`src/rtl/uart_pkg.sv`:
```
// uart_pkg: shared state encoding, parity selectors and default width for the UART TX framer
package uart_pkg;
    localparam int DEF_DATA_WIDTH = 8;
    localparam logic PAR_EVEN = 1'b0;
    localparam logic PAR_ODD = 1'b1;
    typedef enum logic [2:0] {IDLE, START, DATA, PARITY, STOP} tx_state_t;
endpackage

```
`src/rtl/uart_tx_frame_if.sv`:
```
// uart_tx_frame_if: level-valid byte handshake plus serial line between controller and framer
interface uart_tx_frame_if #(parameter int DATA_WIDTH = uart_pkg::DEF_DATA_WIDTH);
    logic [DATA_WIDTH-1:0] P_DATA;
    logic DATA_VALID;
    logic PAR_EN;
    logic PAR_TYP;
    logic TX_OUT;
    logic BUSY;
    modport master (output P_DATA, DATA_VALID, PAR_EN, PAR_TYP, input TX_OUT, BUSY);
    modport slave (input P_DATA, DATA_VALID, PAR_EN, PAR_TYP, output TX_OUT, BUSY);
endinterface

```
`src/rtl/uart_tx_serializer.sv`:
```
// uart_tx_serializer: LSB-first shift register with bit counter and last-bit flag
module uart_tx_serializer
    import uart_pkg::*;
#(
    parameter int DATA_WIDTH = DEF_DATA_WIDTH
) (
    input  logic                  CLK,
    input  logic                  rst_n,
    input  logic                  load,
    input  logic                  shift_en,
    input  logic                  cnt_clr,
    input  logic                  cnt_en,
    input  logic [DATA_WIDTH-1:0] data,
    output logic                  lsb,
    output logic                  done
);
    localparam int CW = DATA_WIDTH > 1 ? $clog2(DATA_WIDTH) : 1;
    logic [DATA_WIDTH-1:0] sr;
    logic [CW-1:0] cnt;
    always_ff @(posedge CLK or negedge rst_n) begin
        if (!rst_n) begin
            sr <= '0;
            cnt <= '0;
        end else begin
            sr <= load ? data : shift_en ? sr >> 1 : sr;
            cnt <= cnt_clr ? '0 : cnt_en ? cnt + CW'(1) : cnt;
        end
    end
    assign lsb = sr[0];
    assign done = cnt == CW'(DATA_WIDTH - 1);
endmodule

```
`src/rtl/uart_tx_frame.sv`:
```
// uart_tx_frame: start/data/parity/stop UART framer, one serial bit per CLK
module uart_tx_frame
    import uart_pkg::*;
#(
    parameter int DATA_WIDTH = DEF_DATA_WIDTH
) (
    input logic CLK,
    input logic rst_n,
    uart_tx_frame_if.slave bus
);
    tx_state_t state, state_next;
    logic par_en_q, par_bit, lsb, done, load, tx_d;
    assign load = state == IDLE && bus.DATA_VALID;
    uart_tx_serializer #(.DATA_WIDTH(DATA_WIDTH)) u_ser (
        .CLK(CLK),
        .rst_n(rst_n),
        .load(load),
        .shift_en(state_next == DATA),
        .cnt_clr(state == START),
        .cnt_en(state == DATA),
        .data(bus.P_DATA),
        .lsb(lsb),
        .done(done)
    );
    always_comb begin
        state_next = state;
        case (state)
            IDLE:    state_next = bus.DATA_VALID ? START : IDLE;
            START:   state_next = DATA;
            DATA:    state_next = done ? (par_en_q ? PARITY : STOP) : DATA;
            PARITY:  state_next = STOP;
            default: state_next = IDLE;
        endcase
    end
    // Outputs are registered from the next state so TX_OUT/BUSY line up with the state register
    assign tx_d = state_next == START ? 1'b0 : state_next == DATA ? lsb : state_next == PARITY ? par_bit : 1'b1;
    always_ff @(posedge CLK or negedge rst_n) begin
        if (!rst_n) begin
            state <= IDLE;
            par_en_q <= 1'b0;
            par_bit <= 1'b0;
            bus.TX_OUT <= 1'b1;
            bus.BUSY <= 1'b0;
        end else begin
            state <= state_next;
            par_en_q <= load ? bus.PAR_EN : par_en_q;
            par_bit <= load ? ^bus.P_DATA ^ (bus.PAR_TYP == PAR_ODD) : par_bit;
            bus.TX_OUT <= tx_d;
            bus.BUSY <= state_next != IDLE;
        end
    end
endmodule

```
`src/flat_wrapper.sv`:
```
// flat-port wrapper written by rule: the top's interface ports become plain ports
module uart_tx_frame_flat import uart_pkg::*;
#(
    parameter int DATA_WIDTH = DEF_DATA_WIDTH
)
  (CLK, rst_n, bus_P_DATA, bus_DATA_VALID, bus_PAR_EN, bus_PAR_TYP, bus_TX_OUT, bus_BUSY);
  uart_tx_frame_if #(.DATA_WIDTH(DATA_WIDTH)) bus_i ();
  input logic CLK;
  input logic rst_n;
  input wire logic [$bits(bus_i.P_DATA)-1:0] bus_P_DATA;
  input wire logic [$bits(bus_i.DATA_VALID)-1:0] bus_DATA_VALID;
  input wire logic [$bits(bus_i.PAR_EN)-1:0] bus_PAR_EN;
  input wire logic [$bits(bus_i.PAR_TYP)-1:0] bus_PAR_TYP;
  output wire logic [$bits(bus_i.TX_OUT)-1:0] bus_TX_OUT;
  output wire logic [$bits(bus_i.BUSY)-1:0] bus_BUSY;
  assign bus_i.P_DATA = bus_P_DATA;
  assign bus_i.DATA_VALID = bus_DATA_VALID;
  assign bus_i.PAR_EN = bus_PAR_EN;
  assign bus_i.PAR_TYP = bus_PAR_TYP;
  assign bus_TX_OUT = bus_i.TX_OUT;
  assign bus_BUSY = bus_i.BUSY;
  uart_tx_frame #(.DATA_WIDTH(DATA_WIDTH)) u_core (.CLK(CLK), .rst_n(rst_n), .bus(bus_i));
endmodule
```
`config.mk`:
```
export PLATFORM = ihp-sg13g2
export DESIGN_NAME = uart_tx_frame_flat
export DESIGN_NICKNAME = d
export VERILOG_FILES = /design/src/rtl/uart_pkg.sv /design/src/rtl/uart_tx_frame_if.sv /design/src/rtl/uart_tx_serializer.sv /design/src/rtl/uart_tx_frame.sv /design/src/flat_wrapper.sv
export SDC_FILE = /design/constraint.sdc
export NUM_CORES = 1
export LEC_CHECK = 0
export BUFFER_PORTS_ARGS = -buffer_cell sg13g2_buf_2
export CAP_MARGIN = 20
export CORE_AREA = 18 18 81 84
export CTS_CLUSTER_SIZE = 6
export DETAILED_ROUTE_END_ITERATION = 10
export DIE_AREA = 0 0 99 102
export HOLD_SLACK_MARGIN = 0.08
export PLACE_DENSITY = 0.68
export RECOVER_POWER = 50
export SKIP_CTS_REPAIR_TIMING = 1
export SLEW_MARGIN = 40
export SYNTH_ARGS = -nofsm -noshare
export SYNTH_HDL_FRONTEND = slang
export SYNTH_SLANG_ARGS = --single-unit
```
`constraint.sdc`:
```
create_clock -name CLK -period 1.79 [get_ports CLK]
set_input_delay 0.4475 -clock CLK [delete_from_list [all_inputs] [get_ports CLK]]
set_output_delay 0.4475 -clock CLK [all_outputs]
set_load 0.01 [all_outputs]
```
==> flow_metrics.env, run 1 <==
export IMPL_slew_violations=0
export IMPL_hold_violations=0
export IMPL_cp_common_cell="mux2_1"
export IMPL_relSlewSlack_pct=89.1
export IMPL_drt_iter0_markers=26
export IMPL_place_area_um2=1860
export IMPL_route_final_wire_length_um=2810
export IMPL_slowest_delay_ns=0.27
export IMPL_r2r_start="u_core.state[0]"
export IMPL_ir_drop_mv=8.77
export IMPL_outcome="finished, final reports clean"
export IMPL_power_density_nw_per_um2=792
export IMPL_fin_setup_tns_ns=0
export IMPL_num_vias=692
export IMPL_tap_cell_count=0
export IMPL_overflow=0
export IMPL_place_congestion=0.490
export IMPL_cts_buffer_depth=2
export IMPL_die_y_um=102
export IMPL_crit_arrival_ns=1.27
export IMPL_nets=128
export IMPL_tritoncts="done"
export IMPL_area_growth_syn_to_layout_pct=6.03
export IMPL_synth_top_area_share_pct=48.8
export IMPL_path_max_fanout=7
export IMPL_dp_slack_ns=0.444
export IMPL_combPwrFrac_pct=31.7
export IMPL_yosysWarnings=1
export IMPL_path_buf_inv=1
export IMPL_p_leak_nw=140
export IMPL_yosys_area_top_type="dfrbpq_1"
export IMPL_switching_share_pct=25.4
export IMPL_seqPwrFrac_pct=58.6
export IMPL_synthesis_area_um2=1810
export IMPL_drv_fanout=0
export IMPL_finalCriticalPeriod_ns=1.20
export IMPL_skew_ns=0.0108
export IMPL_root_buffer="buf_2"
export IMPL_netSwitchingPower_mw=0.385
export IMPL_endpoint_kind="flip-flop"
export IMPL_crit_family="simple AND/OR/NAND/NOR gates"
export IMPL_drc_errors=0
export IMPL_rsz0062_at_grt="no"
export IMPL_n_antenna_cell=0
export IMPL_grt_pass1_vias=759
export IMPL_start_util_pct=45.0
export IMPL_fill_cells=235
export IMPL_io_buffer_count=14
export IMPL_final_setup_viol_count=0
export IMPL_io_pins=15
export IMPL_dr_pass1_iters=4
export IMPL_clock_sinks=18
export IMPL_fin_area_um2=1910
export IMPL_synthCells=92
export IMPL_tightest_slew_ns=0.273
export IMPL_dpl_hpwl_um=2120
export IMPL_avgSynthCellArea_um2=19.6
export IMPL_yosysUniqueCellTypes=24
export IMPL_synthesis_nets=105
export IMPL_grt_usage_pct=4.42
export IMPL_power_clock_fraction_pct=9.7
export IMPL_clk_pin_slew_ns=0.06
export IMPL_hold_path_depth=2
export IMPL_worstPathRequired_ns=1.86
export IMPL_critPathKind="flip-flop to flip-flop"
export IMPL_hold_path_class="flip-flop to flip-flop"
export IMPL_fin_crit_sh_pct=67.0
export IMPL_synth_seq_cells=18
export IMPL_finish_utilization_pct=47.7
export IMPL_cap_violations=0
export IMPL_min_delay_start="u_core.par_bit"
export IMPL_dieArea_um2=10100
export IMPL_slowest_stage="nand3_1"
export IMPL_reg2regPathDepth=5
export IMPL_yosys_top_cells_area="dfrbpq_1 49%, mux2_1 16%, xnor2_1 5.6%, buf_16 5.0%, o21ai_1 4.5%"
export IMPL_crit_path_start="u_core.state[0]"
export IMPL_p_int_mw=1.13
export IMPL_die_w_um=99
export IMPL_cp_depth=5
export IMPL_grt_first_pass_wirelength_um=4730
export IMPL_cp_cell_sequence="nor2_2 > nand3_1 > buf_1 > mux2_1 > mux2_1"
export IMPL_detail_route_antenna_nets=0
export IMPL_fin_ws_ns=0.592
export IMPL_cts_buffers=5
export IMPL_viasPerCell=6.02
export IMPL_wl_per_cell_um=24.4
export IMPL_grt_max_degree=9
export IMPL_fp_row_count=17
export IMPL_fmax_mhz=834
export IMPL_drive_gt1_share_pct=17.4
export IMPL_antenna_found_initial=0
export IMPL_clk_latency_ns=0.19
export IMPL_cp_start_kind="flip-flop"
export IMPL_ys_seq_area_share_pct=48.8
export IMPL_htreeDepth=2
export IMPL_design_core_area_um2=4010
[cell usage in the layout (no fill, tap or decap)]
cell type  instances
xor2_1             1
and2_1             2
nor2_1             3
nand2_2            1
nand2_1            4
o21ai_1            9
nand4_1            1
nand3_1            2
buf_2             17
nor3_1             3
nand2b_1           2
inv_4              1
a21oi_1            7
buf_1              9
a22oi_1            2
mux2_1            16
inv_1              5
dfrbpq_1          18
nor2_2             1
or2_1              1
nor2b_1            3
xnor2_1            7
[synth_stat cells]
master and n:
a21oi_1 7, a22oi_1 2, and2_1 2, buf_1 1, buf_16 2, buf_2 1, buf_4 1, dfrbpq_1 18
inv_1 3, inv_4 1, mux2_1 16, nand2_1 4, nand2_2 1, nand2b_1 2, nand3_1 2, nand4_1 1
nor2_1 3, nor2_2 1, nor2b_1 3, nor3_1 3, o21ai_1 9, or2_1 1, xnor2_1 7, xor2_1 1
[power groups by stage]
stage	sequential (mW)	combinational (mW)	clock, mW
after floorplan	0.871	0.449	0
after global routing	0.906	0.540	0.167
final	0.888	0.480	0.147
after detailed placement	0.898	0.480	0
after CTS	0.889	0.486	0.152
after global placement	0.892	0.471	0
[layer usage]
metal   wire (um)  up-vias  global-route usage, %  share of wire, %
Metal5          0        -                      0                 0
Metal2       1490      308                   10.8                53
Metal4         53        0                      0               1.9
Metal3       1270       10                   7.25                45
Metal1          -      374                      -                 -
[layout make-up]
cell class	count	area, um^2	share of cell area, %
inverters	4	27.2	1.42
clock inverters	2	10.9	0.569
clock buffers	5	45.4	2.37
repair buffers	21	174	9.10
multi-input cells	65	775	40.5
flip-flops and latches	18	882	46.1
[cells by family after synthesis]
group	count (synthesis)	share of synthesized area [%]
buffers and inverters	9	8.24
XOR/XNOR	8	6.43
multiplexers	16	16.1
flip-flops	18	48.8
AO/OA/AOI/OAI	18	9.24
AND/OR/NAND/NOR	23	11.2
[per-stage QoR]
step	instances	power (mW)	hold WS, ns
after floorplan	92	1.32	0.264
after global placement	108	1.36	0.281
after detailed placement	108	1.38	0.284
after CTS	115	1.53	0.300
after global routing	115	1.61	0.323
final	115	1.52	0.303
[state kept, by name, summed over array words and instances, names as in the netlist]
signal             count
u_core.state           3
u_core.par_en_q        1
u_core.u_ser.cnt       3
u_core.u_ser.sr        8
u_core.par_bit         1
u_core.bus.TX_OUT      1
u_core.bus.BUSY        1
[tightest hold or removal path: cells and delay by family (launching register included)]
family,cells,cell delay [ns]
AOI/OAI and AO/OA,1,0.04
and+or+nand+nor,1,0.04
DFF,1,0.19
[worst paths after layout]
check / end / slack [ns]
worst max-delay path: u_core.u_ser.sr[1] / 0.59
worst min-delay path: u_core.par_bit / 0.30
worst max register to register: u_core.u_ser.sr[1] / 0.59
worst min register to register: u_core.par_bit / 0.30
max in group asynchronous: u_core.state[1] / 0.93
min in group asynchronous: u_core.state[0] / 0.55
Note: power is estimated with default switching activity, not from simulation.
==> inputs of run 2 (changes only) <==
- PLACE_DENSITY: 0.68 -> 0.7
- clock period: 1.79 -> 1.1 ns (I/O delays scaled with it)
==> flow_metrics.env, run 2 (same netlist as run 1, synthesis figures left out) <==
export IMPL_outcome="finished, final reports clean"
export IMPL_crit_arrival_ns=1.06
export IMPL_dpl_hpwl_um=2110
export IMPL_cap_violations=0
export IMPL_critPathKind="flip-flop to flip-flop"
export IMPL_rrSetupSlack_ns=0.10
export IMPL_fp_row_count=17
export IMPL_rsz0062_at_grt="no"
export IMPL_worstPathRequired_ns=1.17
export IMPL_antenna_found_initial=0
export IMPL_cp_start_kind="flip-flop"
export IMPL_n_antenna_cell=0
export IMPL_final_common_cell="buf_2"
export IMPL_htreeDepth=2
export IMPL_num_vias=678
export IMPL_area_growth_syn_to_layout_pct=7.84
export IMPL_die_y_um=102
export IMPL_final_setup_viol_count=0
export IMPL_fmax_mhz=1000
export IMPL_grt_pass1_vias=721
export IMPL_multi_input_area_um2=775
export IMPL_route_final_wire_length_um=2670
export IMPL_hold_path_class="primary input to flip-flop"
export IMPL_grt_usage_pct=4.05
export IMPL_cts_buffer_depth=2
export IMPL_drc_errors=0
export IMPL_design_core_area_um2=4010
export IMPL_hold_path_depth=2
export IMPL_detail_route_antenna_nets=0
export IMPL_slowest_stage="dfrbpq_1"
export IMPL_clk_latency_ns=0.19
export IMPL_min_delay_start="bus_PAR_EN"
export IMPL_clock_sinks=18
export IMPL_grt_first_pass_wirelength_um=4380
export IMPL_drt_iter0_markers=34
export IMPL_root_buffer="buf_2"
export IMPL_tightest_slew_ns=0.223
export IMPL_fill_cells=241
export IMPL_finalCriticalPeriod_ns=0.995
export IMPL_clk_pin_slew_ns=0.05
export IMPL_wl_per_cell_um=22.4
export IMPL_nets=132
export IMPL_slowest_delay_ns=0.24
export IMPL_power_density_nw_per_um2=1280
export IMPL_ir_drop_mv=7.77
export IMPL_relSlewSlack_pct=91.1
export IMPL_place_congestion=0.464
export IMPL_start_util_pct=45.0
export IMPL_io_pins=15
export IMPL_drive_gt1_share_pct=18.5
export IMPL_regMostFlops="u_core.u_ser.sr"
export IMPL_drv_fanout=0
export IMPL_io_buffer_count=14
export IMPL_cp_cell_sequence="buf_1 > nor2b_1 > a21oi_1 > o21ai_1 > inv_1 > mux2_1"
export IMPL_grt_max_degree=9
export IMPL_hold_violations=0
export IMPL_tap_cell_count=0
export IMPL_r2r_start="u_core.state[0]"
export IMPL_slew_violations=0
export IMPL_largest_reg_flops=8
export IMPL_whs_endpoint="u_core.par_en_q"
export IMPL_die_w_um=99
export IMPL_reg2regPathDepth=6
export IMPL_endpoint_kind="flip-flop"
export IMPL_skew_ns=0.0109
export IMPL_final_seq_area_um2=882
export IMPL_top_regs="u_core.u_ser.sr: 8 flops, u_core.state: 3 flops, u_core.u_ser.cnt: 3 flops"
export IMPL_dieArea_um2=10100
export IMPL_path_max_fanout=6
export IMPL_rr_endpoint="u_core.u_ser.sr[7]"
export IMPL_finish_utilization_pct=48.6
export IMPL_mostFrequentLayoutCells="19 x buf_2, 18 x dfrbpq_1, 16 x mux2_1, 11 x buf_1, 9 x o21ai_1"
export IMPL_p_leak_nw=137
export IMPL_viasPerCell=5.70
export IMPL_overflow=0
export IMPL_tritoncts="done"
export IMPL_cts_buffers=5
export IMPL_fin_crit_sh_pct=90.5
export IMPL_fin_setup_tns_ns=0
export IMPL_dr_pass1_iters=4
[run 2: cell types whose count changed in the layout (fill, tap and decap cells not counted), sizes merged]
cell  previous run  this run
buf             26        30
[run 2: worst max-delay path by stage]
stage / startpoint / to / slack, ns / cells after the start
finish: u_core.state[0] / u_core.u_ser.sr[7] / 0.10 / 6
CTS: u_core.u_ser.cnt[1] / u_core.u_ser.sr[2] / 0.1 / 5
floorplan: u_core.state[2] / u_core.u_ser.sr[0] / 0.16 / 7
global placement: bus_P_DATA[1] / u_core.par_bit / 0.1 / 6
global route: u_core.state[0] / u_core.u_ser.sr[7] / 0.004 / 6
detailed placement: bus_P_DATA[1] / u_core.par_bit / 0.05 / 6
[run 2: critical path: cells and delay by family, from the launching register on]
| kind | cells | cell delay [ns] |
|---|---|---|
| AOI/OAI and AO/OA | 2 | 0.19 |
| buffers and inverters | 2 | 0.21 |
| DFF | 1 | 0.24 |
| muxes | 1 | 0.11 |
| and+or+nand+nor | 1 | 0.14 |
[run 2: through the flow]
| step | power [mW] | area, um^2 | hold WS (ns) | setup slack [ns] | std cells |
|---|---|---|---|---|---|
| after floorplan | 2.15 | 1810 | 0.264 | 0.158 | 92 |
| after global placement | 2.23 | 1890 | 0.273 | 0.0952 | 112 |
| after detailed placement | 2.27 | 1890 | 0.277 | 0.0497 | 112 |
| after CTS | 2.50 | 1950 | 0.269 | 0.0968 | 119 |
| after global routing | 2.64 | 1950 | 0.273 | 0.00392 | 119 |
| final | 2.48 | 1950 | 0.288 | 0.105 | 119 |
[run 2: routing by layer]
| layer | wire length [um] | vias to the layer above | GRT usage, % |
|---|---|---|---|
| Metal1 | - | 382 | - |
| Metal2 | 1520 | 289 | 10.3 |
| Metal5 | 0 | - | 0 |
| Metal3 | 1120 | 7 | 6.24 |
| Metal4 | 25 | 0 | 0 |
[run 2: layout make-up]
type                    instances  area share (%)
clock buffers                   5            2.33
clock inverters                 2           0.559
inverters                       4            1.40
multi-input cells              65            39.8
flip-flops and latches         18            45.3
repair buffers                 25            10.6
[run 2: where the power goes]
group / switching [mW] / total, mW / internal (mW)
Clock: 0.141 / 0.237 / 0.0958
Combinational: 0.356 / 0.813 / 0.457
Sequential: 0.128 / 1.43 / 1.31
Total: 0.625 / 2.48 / 1.86
==> inputs of run 3 (changes only) <==
- GPL_TIMING_DRIVEN: default -> 0
- clock period: 1.1 -> 0.89 ns (I/O delays scaled with it)
==> flow_metrics.env, run 3 (same netlist as run 1, synthesis figures left out) <==
export IMPL_outcome="finished with violations"
export IMPL_violations="setup timing"
export IMPL_relSlewSlack_pct=89.9
export IMPL_cap_violations=0
export IMPL_fp_row_count=17
export IMPL_clk_latency_ns=0.19
export IMPL_stdcell_count=130
export IMPL_die_w_um=99
export IMPL_hold_path_depth=2
export IMPL_reg2regPathDepth=7
export IMPL_final_setup_viol_count=11
export IMPL_drt_iter0_markers=45
export IMPL_dr_pass1_iters=3
export IMPL_whs_ns=0.230
export IMPL_nets=143
export IMPL_crit_path_end="u_core.u_ser.sr[1]"
export IMPL_ir_drop_mv=16.8
export IMPL_detail_route_antenna_nets=0
export IMPL_crit_path_start="u_core.state[2]"
export IMPL_io_pins=15
export IMPL_hold_violations=0
export IMPL_grt_max_degree=9
export IMPL_regMostFlops="u_core.u_ser.sr"
export IMPL_dpl_hpwl_um=2140
export IMPL_tritoncts="done"
export IMPL_grt_usage_pct=4.23
export IMPL_rr_endpoint="u_core.u_ser.sr[1]"
export IMPL_place_congestion=0.484
export IMPL_num_vias=755
export IMPL_overflow=0
export IMPL_path_max_fanout=3
export IMPL_die_y_um=102
export IMPL_wl_per_cell_um=23.5
export IMPL_rrSetupSlack_ns=-0.08
export IMPL_power_density_nw_per_um2=1590
export IMPL_r2r_start="u_core.state[2]"
export IMPL_largest_reg_flops=8
export IMPL_viasPerCell=5.81
export IMPL_finalCriticalPeriod_ns=0.967
export IMPL_cts_buffer_depth=2
export IMPL_fin_ws_ns=-0.0773
export IMPL_dp_slack_ns=-0.287
export IMPL_fin_crit_sh_pct=109
export IMPL_cts_buffers=5
export IMPL_io_buffer_count=14
export IMPL_place_area_um2=1980
export IMPL_clock_sinks=18
export IMPL_antenna_found_initial=0
export IMPL_drv_fanout=0
export IMPL_mostFrequentLayoutCells="21 x buf_2, 16 x mux2_1, 13 x dfrbpq_1, 12 x buf_1, 9 x o21ai_1"
export IMPL_root_buffer="buf_2"
export IMPL_dieArea_um2=10100
export IMPL_clk_pin_slew_ns=0.06
export IMPL_top_regs="u_core.u_ser.sr: 8 flops, u_core.state: 3 flops, u_core.u_ser.cnt: 3 flops"
export IMPL_hold_path_class="primary input to flip-flop"
export IMPL_dpl_cell_count=112
export IMPL_drc_errors=0
export IMPL_skew_ns=0.00850
export IMPL_fin_area_um2=2210
export IMPL_design_core_area_um2=4010
export IMPL_worstPathRequired_ns=0.97
export IMPL_cp_start_kind="flip-flop"
export IMPL_tightest_slew_ns=0.254
export IMPL_area_growth_syn_to_layout_pct=22.3
export IMPL_grt_first_pass_wirelength_um=4530
export IMPL_fmax_mhz=1030
export IMPL_critPathKind="flip-flop to flip-flop"
export IMPL_n_antenna_cell=0
export IMPL_route_final_wire_length_um=3060
export IMPL_fill_cells=219
export IMPL_rsz0062_at_grt="yes"
export IMPL_grt_pass1_vias=767
export IMPL_slew_violations=0
export IMPL_crit_arrival_ns=1.05
export IMPL_p_leak_nw=129
export IMPL_tap_cell_count=0
export IMPL_htreeDepth=2
export IMPL_final_common_cell="buf_2"
export IMPL_fin_setup_tns_ns=-0.618
export IMPL_endpoint_kind="flip-flop"
export IMPL_start_util_pct=45.0
export IMPL_drive_gt1_share_pct=32.3
## run 3: changes by cell type in the layout (fill, tap and decap cells not counted), moves of 2 or more
cell / previous run / this run
dfrbpq_1: 18 / 13
nor3_2: 0 / 2
and2_2: 0 / 2
nor3_1: 3 / 1
and2_1: 2 / 0
buf_16: 0 / 2
dfrbpq_2: 0 / 5
buf_8: 0 / 3
buf_4: 0 / 3
buf_2: 19 / 21
## run 3: layout make-up
cell class / count / area (um^2) / area share, %
Clock inverter: 2 / 10.9 / 0.493
Multi-Input combinational cell: 65 / 797 / 36.1
Inverter: 4 / 27.2 / 1.23
Sequential cell: 18 / 891 / 40.3
Buffer: 4 / 78.0 / 3.53
Timing Repair Buffer: 32 / 359 / 16.3
Clock buffer: 5 / 45.4 / 2.05
## run 3: worst min path at each step
| stage | startpoint | end | slack [ns] |
|---|---|---|---|
| finish | bus_PAR_EN | u_core.par_en_q | 0.23 |
| CTS | bus_PAR_EN | u_core.par_en_q | 0.22 |
| detailed placement | u_core.par_bit | u_core.par_bit | 0.28 |
| global placement | u_core.par_bit | u_core.par_bit | 0.27 |
| global route | bus_PAR_EN | u_core.par_en_q | 0.20 |
| floorplan | u_core.par_bit | u_core.par_bit | 0.26 |
## run 3: layer usage
metal   wire length [um]  track usage [%]
Metal4                56                0
Metal2              1660             10.1
Metal5                 0                0
Metal3              1340             7.10
## run 3: stage by stage
step | power, mW | utilization [%]
2_1_floorplan | 2.66 | -
3_3_place_gp | 2.86 | 48.3
3_5_place_dp | 2.93 | 49.4
4_1_cts | 3.21 | 50.8
5_1_grt | 3.72 | 55.1
6_report | 3.52 | 55.1
## run 3: report_power, final
part           total [mW]  switching (mW)  internal [mW]
sequential           1.79           0.158           1.63
combinational        1.43           0.548          0.886
clock               0.298           0.180          0.118
total                3.52           0.885           2.64
## run 3: critical path, stage by stage (launching register included)
cell	delay, ns
dfrbpq_2	0.20
nor2_2	0.08
nand3_1	0.09
buf_4	0.11
buf_16	0.08
buf_1	0.07
mux2_1	0.12
mux2_1	0.11
